The PDK used here is IHP SG13G2 with a modified .lib file: the timing, capacitance and power values were changed, while the .lef, .gds and wire RC files are unchanged. All results below are for the modified .lib, and differ from what the original PDK gives.

## src/rtl/timer1_pkg.sv

```systemverilog
// Shared constants for the Timer/Counter1 bus controller: I/O addresses,
// flag/mask bit positions and the CS1 clock-select encoding.
package timer1_pkg;

    localparam logic [5:0] ADDR_OCR1AL = 6'h2A;
    localparam logic [5:0] ADDR_OCR1AH = 6'h2B;
    localparam logic [5:0] ADDR_TCNT1L = 6'h2C;
    localparam logic [5:0] ADDR_TCNT1H = 6'h2D;
    localparam logic [5:0] ADDR_TCCR1B = 6'h2E;
    localparam logic [5:0] ADDR_TIFR   = 6'h38;
    localparam logic [5:0] ADDR_TIMSK  = 6'h39;

    localparam int TOV1_BIT   = 2;
    localparam int OCF1A_BIT  = 4;
    localparam int TOIE1_BIT  = 2;
    localparam int OCIE1A_BIT = 4;

    localparam logic [2:0] CS_STOP     = 3'd0;
    localparam logic [2:0] CS_DIV1     = 3'd1;
    localparam logic [2:0] CS_DIV8     = 3'd2;
    localparam logic [2:0] CS_DIV64    = 3'd3;
    localparam logic [2:0] CS_DIV256   = 3'd4;
    localparam logic [2:0] CS_DIV1024  = 3'd5;
    localparam logic [2:0] CS_EXT_FALL = 3'd6;
    localparam logic [2:0] CS_EXT_RISE = 3'd7;

    // Place the overflow-class and compare-class bits into a TIFR/TIMSK-shaped byte.
    function automatic logic [7:0] pack_flags(input logic ovf_bit, input logic cmp_bit);
        logic [7:0] r;
        r            = 8'h00;
        r[TOV1_BIT]  = ovf_bit;
        r[OCF1A_BIT] = cmp_bit;
        return r;
    endfunction

endpackage

```

## src/rtl/timer1_prescaler.sv

```systemverilog
// Free-running prescaler, T1 pin synchronizer/edge detect and count-tick select.
module timer1_prescaler
    import timer1_pkg::*;
#(
    parameter int PRESC_WIDTH = 10,
    parameter int SYNC_STAGES = 2
) (
    input  logic       sysClock,
    input  logic       reset,
    input  logic [2:0] cs,
    input  logic       t1_pin,
    output logic       tick
);

    logic [PRESC_WIDTH-1:0] presc_cnt;
    logic [SYNC_STAGES-1:0] t1_sync;
    logic                   t1_last;
    logic                   t1_rise;
    logic                   t1_fall;
    logic                   tick_next;

    assign t1_rise = t1_sync[SYNC_STAGES-1] & ~t1_last;
    assign t1_fall = ~t1_sync[SYNC_STAGES-1] & t1_last;

    // Choose the tick source for the current clock select.
    always_comb begin
        tick_next = 1'b0;
        case (cs)
            CS_STOP:     tick_next = 1'b0;
            CS_DIV1:     tick_next = 1'b1;
            CS_DIV8:     tick_next = &presc_cnt[2:0];
            CS_DIV64:    tick_next = &presc_cnt[5:0];
            CS_DIV256:   tick_next = &presc_cnt[7:0];
            CS_DIV1024:  tick_next = &presc_cnt[9:0];
            CS_EXT_FALL: tick_next = t1_fall;
            CS_EXT_RISE: tick_next = t1_rise;
        endcase
    end

    // Prescaler counts every cycle; the pin passes through the synchronizer, then the edge flop; tick is registered.
    always_ff @(posedge sysClock) begin
        if (!reset) begin
            presc_cnt <= '0;
            t1_sync   <= '0;
            t1_last   <= 1'b0;
            tick      <= 1'b0;
        end else begin
            presc_cnt <= presc_cnt + PRESC_WIDTH'(1);
            t1_sync   <= {t1_sync[SYNC_STAGES-2:0], t1_pin};
            t1_last   <= t1_sync[SYNC_STAGES-1];
            tick      <= tick_next;
        end
    end

endmodule

```

## src/rtl/timer1_access_controller.sv

```systemverilog
// CPU-side register block for Timer/Counter1: address decode, shared TEMP
// byte for atomic 16-bit access, TIFR flags and interrupt requests.
module timer1_access_controller
    import timer1_pkg::*;
#(
    parameter int PRESC_WIDTH = 10,
    parameter int SYNC_STAGES = 2
) (
    input  logic        sysClock,
    input  logic        reset,
    input  logic [5:0]  io_addr,
    input  logic [7:0]  io_wdata,
    input  logic        io_we,
    input  logic        io_re,
    output logic [7:0]  io_rdata,
    input  logic        t1_pin,
    input  logic [15:0] tcnt_value,
    input  logic        tov_event,
    input  logic        ocf_event,
    input  logic        irq_ovf_ack,
    input  logic        irq_cmp_ack,
    output logic        count_tick,
    output logic        tcnt_load_en,
    output logic [15:0] tcnt_load_value,
    output logic [15:0] ocr1a,
    output logic [7:0]  tifr,
    output logic        irq_ovf,
    output logic        irq_cmp
);

    logic [7:0] temp;
    logic [2:0] cs;
    logic       tov1;
    logic       ocf1a;
    logic       toie1;
    logic       ocie1a;
    logic       tick_raw;
    logic [7:0] rd_mux;

    logic we_tcnt_l, we_tcnt_h, we_ocr_l, we_ocr_h, we_tccr, we_tifr, we_timsk;
    logic re_tcnt_l;
    logic tov_clr, ocf_clr;

    assign we_tcnt_l = io_we && (io_addr == ADDR_TCNT1L);
    assign we_tcnt_h = io_we && (io_addr == ADDR_TCNT1H);
    assign we_ocr_l  = io_we && (io_addr == ADDR_OCR1AL);
    assign we_ocr_h  = io_we && (io_addr == ADDR_OCR1AH);
    assign we_tccr   = io_we && (io_addr == ADDR_TCCR1B);
    assign we_tifr   = io_we && (io_addr == ADDR_TIFR);
    assign we_timsk  = io_we && (io_addr == ADDR_TIMSK);
    assign re_tcnt_l = io_re && (io_addr == ADDR_TCNT1L);

    assign tov_clr = (we_tifr && io_wdata[TOV1_BIT]) || irq_ovf_ack;
    assign ocf_clr = (we_tifr && io_wdata[OCF1A_BIT]) || irq_cmp_ack;

    assign tifr       = pack_flags(tov1, ocf1a);
    assign irq_ovf    = tov1 & toie1;
    assign irq_cmp    = ocf1a & ocie1a;
    // The datapath must not count in the same cycle it is being preloaded.
    assign count_tick = tick_raw & ~tcnt_load_en;

    timer1_prescaler #(
        .PRESC_WIDTH (PRESC_WIDTH),
        .SYNC_STAGES (SYNC_STAGES)
    ) u_prescaler (
        .sysClock (sysClock),
        .reset    (reset),
        .cs       (cs),
        .t1_pin   (t1_pin),
        .tick     (tick_raw)
    );

    // Read mux works on current (pre-write) register state.
    always_comb begin
        rd_mux = 8'h00;
        case (io_addr)
            ADDR_TCNT1L: rd_mux = tcnt_value[7:0];
            ADDR_TCNT1H: rd_mux = temp;
            ADDR_OCR1AL: rd_mux = ocr1a[7:0];
            ADDR_OCR1AH: rd_mux = ocr1a[15:8];
            ADDR_TCCR1B: rd_mux = {5'b00000, cs};
            ADDR_TIFR:   rd_mux = tifr;
            ADDR_TIMSK:  rd_mux = pack_flags(toie1, ocie1a);
            default:     rd_mux = 8'h00;
        endcase
    end

    // TEMP, 16-bit register writes, preload strobe and clock select.
    always_ff @(posedge sysClock) begin
        if (!reset) begin
            temp            <= 8'h00;
            ocr1a           <= 16'h0000;
            cs              <= CS_STOP;
            tcnt_load_en    <= 1'b0;
            tcnt_load_value <= 16'h0000;
        end else begin
            tcnt_load_en <= we_tcnt_l;
            if (we_tcnt_l) tcnt_load_value <= {temp, io_wdata};
            if (we_ocr_l) ocr1a <= {temp, io_wdata};
            if (we_tccr) cs <= io_wdata[2:0];
            // A low-byte read latches the high byte after any TEMP use above.
            if (re_tcnt_l) temp <= tcnt_value[15:8];
            else if (we_tcnt_h || we_ocr_h) temp <= io_wdata;
        end
    end

    // Flags (set wins over clear), interrupt masks and registered read data.
    always_ff @(posedge sysClock) begin
        if (!reset) begin
            tov1     <= 1'b0;
            ocf1a    <= 1'b0;
            toie1    <= 1'b0;
            ocie1a   <= 1'b0;
            io_rdata <= 8'h00;
        end else begin
            tov1  <= tov_event | (tov1 & ~tov_clr);
            ocf1a <= ocf_event | (ocf1a & ~ocf_clr);
            if (we_timsk) begin
                toie1  <= io_wdata[TOIE1_BIT];
                ocie1a <= io_wdata[OCIE1A_BIT];
            end
            if (io_re) io_rdata <= rd_mux;
        end
    end

endmodule

```

## config.mk

```make
export PLATFORM = ihp-sg13g2
export DESIGN_NAME = timer1_access_controller
export DESIGN_NICKNAME = d
export VERILOG_FILES = /design/src/rtl/timer1_pkg.sv /design/src/rtl/timer1_prescaler.sv /design/src/rtl/timer1_access_controller.sv
export SDC_FILE = /design/constraint.sdc
export NUM_CORES = 1
export LEC_CHECK = 0
export BUFFER_PORTS_ARGS = -buffer_cell sg13g2_buf_2
export CAP_MARGIN = 20
export CORE_MARGIN = 24
export CORE_UTILIZATION = 34
export CTS_BUF_LIST = sg13g2_buf_8 sg13g2_buf_16
export DETAILED_ROUTE_END_ITERATION = 10
export HOLD_SLACK_MARGIN = 0.1
export LIB_FILES = /design/modified/sg13g2_stdcell_typ_1p20V_25C.lib
export PLACE_DENSITY_LB_ADDON = 0.25
export SETUP_SLACK_MARGIN = 0.02
export SLEW_MARGIN = 20
export SYNTH_ARGS = -nofsm -noshare
export SYNTH_HDL_FRONTEND = slang
export SYNTH_HIERARCHICAL = 1
export SYNTH_SLANG_ARGS = --single-unit
```

## constraint.sdc

```tcl
create_clock -name sysClock -period 1.3 [get_ports sysClock]
set_clock_uncertainty 0.15 [all_clocks]
set_input_delay 0.065 -clock sysClock [delete_from_list [all_inputs] [get_ports sysClock]]
set_output_delay 0.065 -clock sysClock [all_outputs]
set_load 0.01 [all_outputs]
```

## ihp-sg13g2_excerpts/config.mk

```make
# Excerpt of ihp-sg13g2/config.mk
# A value set with ?= is a default, which the design's own settings replace.
export DONT_USE_CELLS += \
sg13g2_lgcp_1 \
sg13g2_sighold \
sg13g2_slgcp_1 \
sg13g2_dfrbp_2
export CORE_MARGIN ?= 17.5
export PLACE_DENSITY ?= 0.65
export MIN_ROUTING_LAYER    ?= Metal2
export MAX_ROUTING_LAYER    ?= Metal5
```

## ihp-sg13g2_excerpts/tech.lef

```lef
# Excerpt of ihp-sg13g2/lef/sg13g2_tech.lef
LAYER Metal1
  TYPE ROUTING ;
  DIRECTION HORIZONTAL ;
  PITCH 0.42 ;
  WIDTH 0.16 ;
END Metal1
LAYER Metal2
  TYPE ROUTING ;
  DIRECTION VERTICAL ;
  PITCH 0.48 ;
  WIDTH 0.20 ;
END Metal2
LAYER Metal3
  TYPE ROUTING ;
  DIRECTION HORIZONTAL ;
  PITCH 0.42 ;
  WIDTH 0.20 ;
END Metal3
LAYER Metal4
  TYPE ROUTING ;
  DIRECTION VERTICAL ;
  PITCH 0.48 ;
  WIDTH 0.20 ;
END Metal4
LAYER Metal5
  TYPE ROUTING ;
  DIRECTION HORIZONTAL ;
  PITCH 0.42 ;
  WIDTH 0.20 ;
END Metal5
# Excerpt of ihp-sg13g2/lef/sg13g2_stdcell.lef
SITE CoreSite
  CLASS CORE ;
  SIZE 0.48 BY 3.78 ;
END CoreSite
```

## ihp-sg13g2_excerpts/setRC.tcl

```tcl
# Excerpt of ihp-sg13g2/setRC.tcl
# kohm/um and pF/um, for estimates until the routed wires are extracted.
set_layer_rc -layer Metal2 -resistance 2.53519E-03 -capacitance 1.69121E-04
set_layer_rc -layer Metal3 -resistance 1.54329E-03 -capacitance 1.82832E-04
set_layer_rc -layer Metal4 -resistance 6.31424E-04 -capacitance 1.66454E-04
set_layer_rc -layer Metal5 -resistance 6.84051E-04 -capacitance 8.57431E-05
set_wire_rc -signal -resistance 2.07259E-03 -capacitance 1.73072E-04
set_wire_rc -clock -resistance 2.48603E-03 -capacitance 1.44812E-04
```

## ihp-sg13g2_excerpts/modified/cells.lib

```liberty
/* Modified .lib (not the original IHP SG13G2 values) */
/* An excerpt, not the whole library; the values are the modified ones that the flow read. Cells:
   for some kinds of gate, the type with the most total area after synthesis. Some cells of the
   worst setup path after layout are included. Delay tables are given for some arcs of that path,
   cut to the rows and columns near its slews and loads. Where several tables fit an arc's edges,
   the slowest sets its delay; tables that set no delay on this path are left out. The other tables
   are samples, cut to their first index points. Other cells, attributes and tables are omitted. */
/* /design/modified/sg13g2_stdcell_typ_1p20V_25C.lib (modified) */
library (sg13g2_stdcell_typ_1p20V_25C) {
  delay_model : table_lookup;
  capacitive_load_unit (1,pf);
  leakage_power_unit : "1pW";
  time_unit : "1ns";
  voltage_unit : "1V";
  input_threshold_pct_fall : 50;
  input_threshold_pct_rise : 50;
  nom_voltage : 1.2;
  output_threshold_pct_fall : 50;
  output_threshold_pct_rise : 50;
  slew_lower_threshold_pct_fall : 20;
  slew_lower_threshold_pct_rise : 20;
  slew_upper_threshold_pct_fall : 80;
  slew_upper_threshold_pct_rise : 80;
  power_lut_template (POWER_7x7ds1) {
    variable_1 : input_transition_time;
    variable_2 : total_output_net_capacitance;
  }
  lu_table_template (TIMING_DELAY_7x7ds1) {
    variable_1 : input_net_transition;
    variable_2 : total_output_net_capacitance;
  }
  power_lut_template (passive_POWER_7x1ds1) {
    variable_1 : input_transition_time;
  }
  cell (sg13g2_a21oi_1) {
    area : 9.072;
    cell_leakage_power : 76.6996;
    pin (Y) {
      direction : "output";
      function : "!((A1*A2)+B1)";
      internal_power () {
        related_pin : "B1";
        rise_power (POWER_7x7ds1) {
          index_1 ("0.0186, 0.0966, 0.174");
          index_2 ("0.001, 0.0234, 0.039");
          values ( \
            "0.00264574, 0.00317362, 0.00312492", \
            "0.00257561, 0.00288001, 0.00293668", \
            "0.00275729, 0.0027897, 0.0028599" \
          );
        }
      }
    }
    pin (A1) {
      direction : "input";
      capacitance : 0.00343587;
    }
    pin (A2) {
      direction : "input";
      capacitance : 0.00347642;
    }
    pin (B1) {
      direction : "input";
      capacitance : 0.00328125;
    }
  }
  cell (sg13g2_a221oi_1) {
    area : 14.5152;
    pin (Y) {
      direction : "output";
      function : "!((A1*A2)+(B1*B2)+C1)";
      timing () {
        related_pin : "A2";
        timing_sense : negative_unate;
        timing_type : combinational;
        when : "(A1 * B1 * !B2 * !C1)";
        cell_rise (TIMING_DELAY_7x7ds1) {
          index_1 ("0.0186, 0.0966");
          index_2 ("0.001, 0.0234, 0.039");
          values ( \
            "0.0889658, 0.238709, 0.341632", \
            "0.111666, 0.262352, 0.36543" \
          );
        }
      }
    }
    pin (A1) {
      direction : "input";
      capacitance : 0.00338187;
    }
    pin (A2) {
      direction : "input";
      capacitance : 0.00342282;
    }
    pin (B1) {
      direction : "input";
      capacitance : 0.00333396;
    }
    pin (B2) {
      direction : "input";
      capacitance : 0.00344347;
    }
    pin (C1) {
      direction : "input";
      capacitance : 0.00325573;
    }
  }
  cell (sg13g2_and2_1) {
    area : 9.072;
    cell_leakage_power : 64.6767;
    pin (X) {
      direction : "output";
      function : "(A*B)";
      timing () {
        related_pin : "A";
        timing_sense : positive_unate;
        timing_type : combinational;
        cell_rise (TIMING_DELAY_7x7ds1) {
          index_1 ("0.0186, 0.0966");
          index_2 ("0.001, 0.0234");
          values ( \
            "0.0623196, 0.126977", \
            "0.092578, 0.15815" \
          );
        }
      }
    }
    pin (A) {
      direction : "input";
      capacitance : 0.00312735;
    }
    pin (B) {
      direction : "input";
      capacitance : 0.00311943;
    }
  }
  cell (sg13g2_buf_1) {
    area : 7.2576;
    cell_leakage_power : 68.3965;
    pin (X) {
      direction : "output";
      function : "A";
    }
    pin (A) {
      direction : "input";
      capacitance : 0.00294241;
    }
  }
  cell (sg13g2_buf_2) {
    area : 9.072;
    pin (X) {
      direction : "output";
      function : "A";
      timing () {
        related_pin : "A";
        timing_sense : positive_unate;
        timing_type : combinational;
        cell_rise (TIMING_DELAY_7x7ds1) {
          index_1 ("0.0186, 0.0966, 0.174");
          index_2 ("0.001, 0.0468, 0.078");
          values ( \
            "0.0392478, 0.0883414, 0.118977", \
            "0.0654559, 0.115306, 0.145908", \
            "0.0824131, 0.1333, 0.163949" \
          );
        }
      }
    }
    pin (A) {
      direction : "input";
      capacitance : 0.00340504;
    }
  }
  cell (sg13g2_dfrbpq_1) {
    area : 48.9888;
    cell_leakage_power : 439.044;
    pin (Q) {
      direction : "output";
      function : "IQ";
      timing () {
        related_pin : "CLK";
        timing_sense : non_unate;
        timing_type : rising_edge;
        cell_rise (TIMING_DELAY_7x7ds1) {
          index_1 ("0.0186, 0.0966, 0.174");
          index_2 ("0.001, 0.0234, 0.039");
          values ( \
            "0.192264, 0.272514, 0.325793", \
            "0.238476, 0.319433, 0.372855", \
            "0.270049, 0.350857, 0.404265" \
          );
        }
      }
    }
    pin (CLK) {
      direction : "input";
      capacitance : 0.00324053;
      internal_power () {
        rise_power (passive_POWER_7x1ds1) {
          index_1 ("0.0186, 0.0966, 0.174");
          values ( \
            "0.013698, 0.013219, 0.0132518" \
          );
        }
      }
    }
    pin (D) {
      direction : "input";
      capacitance : 0.00166096;
    }
    pin (RESET_B) {
      direction : "input";
      capacitance : 0.00595139;
    }
    ff (IQ,IQN) {
      clear : "RESET_B'";
      clocked_on : "CLK";
      next_state : "D";
    }
  }
  cell (sg13g2_dlygate4sd3_1) {
    area : 16.3296;
    pin (X) {
      direction : "output";
      function : "A";
      timing () {
        related_pin : "A";
        timing_sense : positive_unate;
        timing_type : combinational;
        cell_rise (TIMING_DELAY_7x7ds1) {
          index_1 ("0.0186, 0.0966, 0.174");
          index_2 ("0.001, 0.0234, 0.039");
          values ( \
            "0.241536, 0.296069, 0.327459", \
            "0.269968, 0.324528, 0.355861", \
            "0.290972, 0.345473, 0.376943" \
          );
        }
      }
    }
    pin (A) {
      direction : "input";
      capacitance : 0.00195228;
    }
  }
  cell (sg13g2_inv_1) {
    area : 5.4432;
    cell_leakage_power : 25.2013;
    pin (Y) {
      direction : "output";
      function : "!(A)";
      timing () {
        related_pin : "A";
        timing_sense : negative_unate;
        timing_type : combinational;
        cell_rise (TIMING_DELAY_7x7ds1) {
          index_1 ("0.0186, 0.0966");
          index_2 ("0.001, 0.0234");
          values ( \
            "0.0224155, 0.0925376", \
            "0.0434184, 0.138843" \
          );
        }
      }
    }
    pin (A) {
      direction : "input";
      capacitance : 0.00389973;
    }
  }
  cell (sg13g2_mux2_1) {
    area : 18.144;
    cell_leakage_power : 103.462;
    pin (X) {
      direction : "output";
      function : "(!S*A0)+(S*A1)";
      timing () {
        related_pin : "S";
        timing_sense : negative_unate;
        timing_type : combinational;
        when : "(A0 * !A1)";
        cell_fall (TIMING_DELAY_7x7ds1) {
          index_1 ("0.0966, 0.174");
          index_2 ("0.001, 0.0234");
          values ( \
            "0.161672, 0.223717", \
            "0.18167, 0.243604" \
          );
        }
      }
    }
    pin (A0) {
      direction : "input";
      capacitance : 0.00350349;
    }
    pin (A1) {
      direction : "input";
      capacitance : 0.00363461;
    }
    pin (S) {
      direction : "input";
      capacitance : 0.00636339;
    }
  }
  cell (sg13g2_nand2b_1) {
    area : 9.072;
    cell_leakage_power : 57.8781;
    pin (Y) {
      direction : "output";
      function : "!(!A_N*B)";
      timing () {
        related_pin : "B";
        timing_sense : negative_unate;
        timing_type : combinational;
        cell_fall (TIMING_DELAY_7x7ds1) {
          index_1 ("0.0186, 0.0966");
          index_2 ("0.001, 0.0234, 0.039");
          values ( \
            "0.0439123, 0.153707, 0.227896", \
            "0.0709562, 0.194841, 0.270103" \
          );
        }
      }
      internal_power () {
        related_pin : "B";
        rise_power (POWER_7x7ds1) {
          index_1 ("0.0186, 0.0966, 0.174");
          index_2 ("0.001, 0.0234, 0.039");
          values ( \
            "0.00240375, 0.0025839, 0.00255308", \
            "0.00223354, 0.00242871, 0.00245714", \
            "0.00238695, 0.00235772, 0.00240078" \
          );
        }
      }
    }
    pin (A_N) {
      direction : "input";
      capacitance : 0.00264577;
    }
    pin (B) {
      direction : "input";
      capacitance : 0.00356994;
    }
  }
  cell (sg13g2_nor2_1) {
    area : 7.2576;
    cell_leakage_power : 33.9986;
    pin (Y) {
      direction : "output";
      function : "!(A+B)";
    }
    pin (A) {
      direction : "input";
      capacitance : 0.00331434;
    }
    pin (B) {
      direction : "input";
      capacitance : 0.00318178;
    }
  }
  cell (sg13g2_nor3_2) {
    area : 16.3296;
    pin (Y) {
      direction : "output";
      function : "!(A+B+C)";
      timing () {
        related_pin : "B";
        timing_sense : negative_unate;
        timing_type : combinational;
        cell_rise (TIMING_DELAY_7x7ds1) {
          index_1 ("0.0966, 0.174, 0.3294");
          index_2 ("0.001, 0.0468");
          values ( \
            "0.0919209, 0.307443", \
            "0.106919, 0.334415", \
            "0.125472, 0.385916" \
          );
        }
      }
    }
    pin (A) {
      direction : "input";
      capacitance : 0.00627806;
    }
    pin (B) {
      direction : "input";
      capacitance : 0.00626946;
    }
    pin (C) {
      direction : "input";
      capacitance : 0.00607332;
    }
  }
  cell (sg13g2_o21ai_1) {
    area : 9.072;
    cell_leakage_power : 101.312;
    pin (Y) {
      direction : "output";
      function : "!((A1+A2)*B1)";
      timing () {
        related_pin : "A1";
        timing_sense : negative_unate;
        timing_type : combinational;
        cell_rise (TIMING_DELAY_7x7ds1) {
          index_1 ("0.0186, 0.0966");
          index_2 ("0.001, 0.0234, 0.039");
          values ( \
            "0.0487943, 0.163248, 0.241618", \
            "0.0696043, 0.186903, 0.265481" \
          );
        }
      }
    }
    pin (A1) {
      direction : "input";
      capacitance : 0.0034727;
    }
    pin (A2) {
      direction : "input";
      capacitance : 0.00344082;
    }
    pin (B1) {
      direction : "input";
      capacitance : 0.00330592;
    }
  }
  cell (sg13g2_or3_2) {
    area : 14.5152;
    cell_leakage_power : 71.5617;
    pin (X) {
      direction : "output";
      function : "(A+B+C)";
      timing () {
        related_pin : "A";
        timing_sense : positive_unate;
        timing_type : combinational;
        cell_rise (TIMING_DELAY_7x7ds1) {
          index_1 ("0.0186, 0.0966");
          index_2 ("0.001, 0.0468");
          values ( \
            "0.0789368, 0.157014", \
            "0.12534, 0.204166" \
          );
        }
      }
    }
    pin (A) {
      direction : "input";
      capacitance : 0.00346482;
    }
    pin (B) {
      direction : "input";
      capacitance : 0.00337886;
    }
    pin (C) {
      direction : "input";
      capacitance : 0.00321159;
    }
  }
  cell (sg13g2_tiehi) {
    area : 7.2576;
    cell_leakage_power : 23.2264;
    pin (L_HI) {
      direction : "output";
      function : "1";
    }
  }
  cell (sg13g2_xor2_1) {
    area : 14.5152;
    cell_leakage_power : 144.157;
    pin (X) {
      direction : "output";
      function : "(A^B)";
      timing () {
        related_pin : "A";
        timing_sense : non_unate;
        timing_type : combinational;
        cell_rise (TIMING_DELAY_7x7ds1) {
          index_1 ("0.0186, 0.0966, 0.174");
          index_2 ("0.001, 0.0234");
          values ( \
            "0.0487427, 0.158254", \
            "0.0724919, 0.185727", \
            "0.0870255, 0.208853" \
          );
        }
      }
    }
    pin (A) {
      direction : "input";
      capacitance : 0.00626234;
    }
    pin (B) {
      direction : "input";
      capacitance : 0.00559781;
    }
  }
}
```

(results with the modified .lib)
Word-level counts from Yosys, hierarchy flattened

Cells that the tools add are included.

Muxes and demuxes: 4
$add $sub $neg: 1
Bitwise gates (word level): 14
Reductions and logical operators: 19
Equal/unequal tests: 14

Operator list:

| operator              | count |
|---|---|
| $pmux 8 s7            | 1 |
| $eq 6x6->1 const B    | 7 |
| $mux 8                | 2 |
| $eq 3x3->1 const B    | 4 |
| $add 10x1->10 const B | 1 |
| $logic_and 1x1->1     | 10 |
| $reduce_and 10->1     | 1 |
| $pmux 1 s8            | 1 |
| $reduce_and 8->1      | 1 |
| $and 1x1->1           | 7 |
| $eq 3x2->1 const B    | 2 |
| $reduce_and 6->1      | 1 |
| $not 1->1             | 5 |
| $eq 3x1->1 const B    | 1 |
| $logic_not 3->1       | 1 |
| $logic_or 1x1->1      | 3 |
| $reduce_and 3->1      | 1 |
| $or 1x1->1            | 2 |
| $reduce_bool 2->1     | 1 |

Flip-flop bits (word level): 70
Output and inout bits: 52
Word-level logic and storage cells: 66
Bits of input ports: 39

Logic depth before layout (Yosys ltp)

Depth after elaboration: 7
Gate-level depth with buffers: 6
Gate-level depth less buffers: 4

By module

Netlist, hierarchy kept.

Modules (own cells, without submodules):

| module                   | area an instance (µm²) | cells each | seq. area each (µm²) | instances |
|---|---|---|---|---|
| timer1_access_controller | 5528.2                 | 346        | 2743.4               | 1 |
| timer1_prescaler         | 1153.9                 | 61         | 685.8                | 1 |

Least setup slack after synthesis

OpenSTA, ideal clock, no wires.

Path kind: input-to-reg
From: in io_addr[4]
To: reg temp[4]
Stages on the path: 6
Setup time: 0.162 ns
Arrival time: 0.740 ns
Buffers on the path: 2
Data required time: 0.988 ns
Setup slack: 0.248 ns
Cells stage by stage: nand3b_1 buf_4 nor3_1 buf_2 mux2_1 a221oi_1

Longest elaborated chain between the ends: 4
Elaborated cells between the ends (all ways): 9
Classes of those cells: 3 x eq/ne; 1 x mux; 5 x reduce/logical

Ends and longest elaborated chain:

| item                                 | RTL line                                                       | text |
|---|---|---|
| from (decl)                          | timer1_access_controller.sv:11                                 | `input logic [5:0] io_addr,` |
| $eq 6x6->1 (on tied branches)        | timer1_access_controller.sv:45, timer1_access_controller.sv:47 |  |
| $logic_and 1x1->1 (on tied branches) | timer1_access_controller.sv:45, timer1_access_controller.sv:47 |  |
| $logic_or 1x1->1                     | timer1_access_controller.sv:103                                | `else if (we_tcnt_h \|\| we_ocr_h) temp <= io_wdata;` |
| $reduce_bool 2->1 (no source line)   | -                                                              |  |
| to (signal assigned)                 | timer1_access_controller.sv:102                                | `if (re_tcnt_l) temp <= tcnt_value[15:8];` |
| to (signal assigned)                 | timer1_access_controller.sv:103                                |  |
| to (decl)                            | timer1_access_controller.sv:31                                 | `logic [7:0] temp;` |

Several ways; a longest one is shown, not always the timed one.
A chain may end at the register's enable or synchronous reset.

Worst setup path in the final report

From: in io_re
To: reg temp[5]

Longest elaborated chain between the ends: 2
Elaborated cells between the ends (all ways): 3
Classes of those cells: 1 x mux; 2 x reduce/logical

Ends and longest elaborated chain:

| item                                               | RTL line                       | text |
|---|---|---|
| from (decl)                                        | timer1_access_controller.sv:14 | `input logic io_re,` |
| $logic_and 1x1->1 (*)                              | timer1_access_controller.sv:51 | `assign re_tcnt_l = io_re && (io_addr == ADDR_TCNT1L);` |
| $mux 8 / $reduce_bool 2->1 (equally long branches) | -                              |  |

Every way passes the cells marked *; elsewhere a longest branch is shown, timed or not.

Use of the excerpt's cells after synthesis

Cells by type:

| cell type                     | count | total area (µm²) |
|---|---|---|
| dfrbpq_1                      | 70    | 3429.2 |
| a21oi_1                       | 52    | 471.7 |
| nand2b_1                      | 42    | 381.0 |
| mux2_1                        | 18    | 326.6 |
| nor2_1                        | 26    | 188.7 |
| inv_1                         | 27    | 147.0 |
| a221oi_1                      | 10    | 145.2 |
| buf_1                         | 18    | 130.6 |
| o21ai_1                       | 13    | 117.9 |
| xor2_1                        | 6     | 87.1 |
| buf_2                         | 8     | 72.6 |
| and2_1                        | 7     | 63.5 |
| nor3_2                        | 3     | 49.0 |
| or3_2                         | 1     | 14.5 |
| tiehi                         | 2     | 14.5 |
| types not in the excerpt (18) | 104   | 1042.9 |
| total                         | 407   | 6682.1 |

Cell delays on the worst setup path of the routed design

With extracted wires. A load is pins plus wire; the timer also models wire resistance, so a delay can differ from the table's value at that load.

Path kind: input-to-reg
Input arrival: 0.0650 ns

Arcs:

| cell type     | arc     | transitions  | input wire delay (ns) | input transition (ns) | output load (pF) | arc delay (ns) | arrival at the output (ns) |
|---|---|---|---|---|---|---|---|
| dlygate4sd3_1 | A to X  | rise to rise | 0.0000                | 0.0001                | 0.0055           | 0.2457         | 0.3107 |
| buf_2         | A to X  | rise to rise | 0.0000                | 0.0302                | 0.0342           | 0.0783         | 0.3891 |
| nand2b_1      | B to Y  | rise to fall | 0.0007                | 0.0552                | 0.0178           | 0.1436         | 0.5334 |
| nor3_2        | B to Y  | fall to rise | 0.0001                | 0.1329                | 0.0114           | 0.1491         | 0.6826 |
| buf_2         | A to X  | rise to rise | 0.0002                | 0.1165                | 0.0672           | 0.1390         | 0.8218 |
| mux2_1        | S to X  | rise to fall | 0.0020                | 0.1001                | 0.0084           | 0.1829         | 1.0068 |
| a221oi_1      | A2 to Y | fall to rise | 0.0001                | 0.0458                | 0.0047           | 0.1216         | 1.1285 |

Arrival time: 1.1285 ns
Data required time: 1.2008 ns
Setup slack: 0.0723 ns

(results with the modified .lib)
==> impl_results.md <==
- Status: finished with violations
- Failing checks: fanout limit
- Synthesized flop and latch total: 70
- CTS buffer count: 17
- Clk Latency, worst-skew pair: 220 ps
- Largest net degree at the start of global routing: 17
- Power Dens Cells: 705 mW/mm²
- Die width: 188 µm
- Crit path max fanout: 8
- DR vias: 3364
- Metal2 global-route usage: 0.158
- CTS root buf: buf_8
- Pre-CTS setup slack: 73.0 ps
- Tap cells: 0
- Static Leak: 291 nW
- TritonCTS clock tree: built
- Worst setup EP type: register
- Fin area: 0.00956 mm²
- Area Growth Syn to Fin: 43.0%
- Clk buf depth: 2
- Layout cell share with drive strength beyond 1: 0.172
- Fin worst setup slack: 72.3 ps
- WL Metal2: 9.03 mm
- Final Critical Period: 1230 ps
- H-tree levels: 4
- Worst slew margin: 0.912
- Critical Path RT: 1200 ps
- Critical path class: in -> reg
- IO Count: 91
- GR Util Metal3: 0.0946
- Ys Warns: 4
- Hold path depth: 6
- Die height: 188 µm
- Hold Violations, Final: 0
- Gr busiest metal: Metal2
- Post-synthesis xor/xnor area fraction: 0.0196
- Yosys cell types: 33
- Final ANT Viol Nets: 0
- Sequential element share of the synthesized area: 0.513
- Fmax: 815 MHz
- Gr ovfl total: 0
- Type of the most critical hold path: in -> reg
- DRT Wirelength: 16.0 mm
- I/O Buffers: 84
- Slew Limit Fails: 0
- Mux cell area share after synthesis: 0.0489
- DR DRC count: 0
- Register-to-Register Path Depth: 4
- Slew @ Worst Pin: 220 ps
- Antenna cell count: 0
- Setup bufs post-CTS: 0
- GRT Total Usage: 0.0613
- Fillcell total: 1155
- Routed wl Metal3: 6.79 mm
- Area after DPL: 0.00803 mm²
- Seq pwr share: 0.547
- Post-synthesis compound-gate area fraction: 0.126
- Fin Hold WS: 122 ps
- CTS clk-pin slew, worst paths: 20 ps
- Int Pwr: 5.64 mW
- Simple-gate share of the synthesized area: 0.223
- Syn_area_per_cell: 16.4 µm²
- Clock group share of total power: 0.402
- NumNets Final: 682
- Number of vias per cell: 5.17
- Vias in the first global route: 3611
- Critical Path AT: 1130 ps
- Synthesized instance count: 407
- TNS Setup: 0 ps
- GR Metal4 Demand/Resource: 0
- Initial DRC Count: 179
- Clock sinks: 70
- Routed len/inst: 24.5 µm
- Fin crit share: 0.944
- RSZ-0062 raised after global routing: false
- Rows: 36
- Max-fanout violation count: 1
- Final Wtd Congestion: 0.520
- HPWL Detailed: 12.6 mm
- Starting Density: 0.350
- Synthesized area: 0.00668 mm²
- Setup violators final: 0
- Maxcap violations: 0
- Core Area: 0.0191 mm²
- Largest family of logic cells by synthesized area: simple AND/OR/NAND/NOR gates
- Detailed Routing Iterations Pass 1: 4
- First-pass GRT wire length: 24.4 mm
- Sw Share: 0.163
- Initial antenna violation count: 0
- WL Metal4: 155 µm
- Die ar.: 0.0354 mm²
- Psw: 1.10 mW
- CP Launch Type: input port
- Maximum VDD drop: 10.1 mV
- Comb power frac: 0.051
## power by group through the flow
stage | clock network [mW] | logic [mW] | registers (mW)
after floorplan | 0 | 0.157 | 3.71
after global placement | 0 | 0.256 | 3.71
after detailed placement | 0 | 0.258 | 3.71
after CTS | 2.76 | 0.337 | 3.69
after global routing | 2.85 | 0.376 | 3.69
final | 2.71 | 0.342 | 3.69
## state kept, by name, indices dropped and copies added, names as in the netlist
| signal | flops |
|---|---|
| ocr1a | 16 |
| tcnt_load_value | 16 |
| u_prescaler/presc_cnt | 10 |
| io_rdata | 8 |
| temp | 8 |
| cs | 3 |
| u_prescaler/t1_sync | 2 |
| ocf1a | 1 |
| ocie1a | 1 |
| tcnt_load_en | 1 |
| toie1 | 1 |
| tov1 | 1 |
| u_prescaler/t1_last | 1 |
| u_prescaler/tick | 1 |
## critical path, stage by stage
cell and delay (ps):
dlygate4sd3_1 250, buf_2 80, nand2b_1 140, nor3_2 150
buf_2 140, mux2_1 180, a221oi_1 120
## metrics by stage
stage | power, mW | cells | utilization
after floorplan | 3.86 | 480 | -
after global placement | 3.97 | 580 | 0.421
after detailed placement | 3.97 | 580 | 0.421
after CTS | 6.78 | 651 | 0.501
after global routing | 6.91 | 651 | 0.501
final | 6.74 | 651 | 0.501
## logic make-up (layout without fill, tap and decap cells)
group | count (synthesis) | count (layout)
AOI/OAI and AO/OA | 85 | 85
xor gates and xnor gates | 9 | 9
buffers and inverters | 57 | 228
DFF | 70 | 70
muxes | 18 | 18
other | 3 | 76
and+or+nand+nor | 165 | 165
## worst paths after layout
path,from,to,slack [ps]
setup / recovery,io_re,temp[5],70
hold / removal,io_addr[0],ocr1a[0],120
hold reg to reg,u_prescaler/t1_sync[0],u_prescaler/t1_sync[1],180
setup reg to reg,u_prescaler/presc_cnt[0],u_prescaler/tick,120
## cells in the mapped netlist
cell | number | area [µm²]
and3_1 | 4 | 50.8
nand2_1 | 42 | 305
nor3_1 | 4 | 36.3
buf_1 | 18 | 131
xnor2_1 | 3 | 43.5
and4_1 | 1 | 14.5
or3_2 | 1 | 14.5
a21o_1 | 1 | 12.7
buf_4 | 3 | 43.5
nor4_2 | 1 | 21.8
nor4_1 | 5 | 54.4
and2_1 | 7 | 63.5
nand4_1 | 5 | 54.4
nand3b_1 | 8 | 102
o21ai_1 | 13 | 118
nor2b_1 | 9 | 81.6
mux2_1 | 18 | 327
nor3_2 | 3 | 49.0
or4_1 | 1 | 14.5
and3_2 | 1 | 12.7
dfrbpq_1 | 70 | 3430
tiehi | 2 | 14.5
a221oi_1 | 10 | 145
tielo | 1 | 7.26
buf_16 | 1 | 45.4
xor2_1 | 6 | 87.1
nor2_1 | 26 | 189
inv_1 | 27 | 147
buf_2 | 8 | 72.6
nand2b_1 | 42 | 381
nand3_1 | 5 | 45.4
a22oi_1 | 9 | 97.6
a21oi_1 | 52 | 472
## what timing repair did
item / 4_1_cts / 5_1_grt
gates resized for setup: 0 / 1
hold endpoints to repair: 45 / 0
hold buffers: 44 / 0
endpoints found under the setup margin: 0 / 4
## cell usage in the layout (no fill, tap or decap), types with 3 or more instances in the layout
cell type,count
buf_16,16
nor3_1,3
mux2_1,18
nor2b_1,9
nor2_1,26
and2_1,7
nand3b_1,8
buf_1,42
xnor2_1,3
buf_2,87
and3_1,4
tielo,6
dlygate4sd3_1,44
xor2_1,6
inv_1,37
nand3_1,5
a22oi_1,9
tiehi,70
dfrbpq_1,70
a21oi_1,52
nor4_1,5
a221oi_1,10
nand4_1,5
nor3_2,4
nand2_1,42
o21ai_1,13
nand2b_1,42
## metal layers
metal	vias up	part of all wire
Metal1	1827	-
Metal2	1508	0.57
Metal3	29	0.43
Metal4	0	0.0097
Metal5	-	0
## final cells by class
type	instances	area [µm²]	share of cell area
multi-input cells	277	2800	0.293
clock inverters	10	54.4	0.00569
tie cells	76	552	0.0577
inverters	27	147	0.0154
flip-flops and latches	70	3430	0.359
clock buffers	17	749	0.0784
repair buffers	174	1830	0.191
No activity file was read; power rests on OpenSTA's default activity.
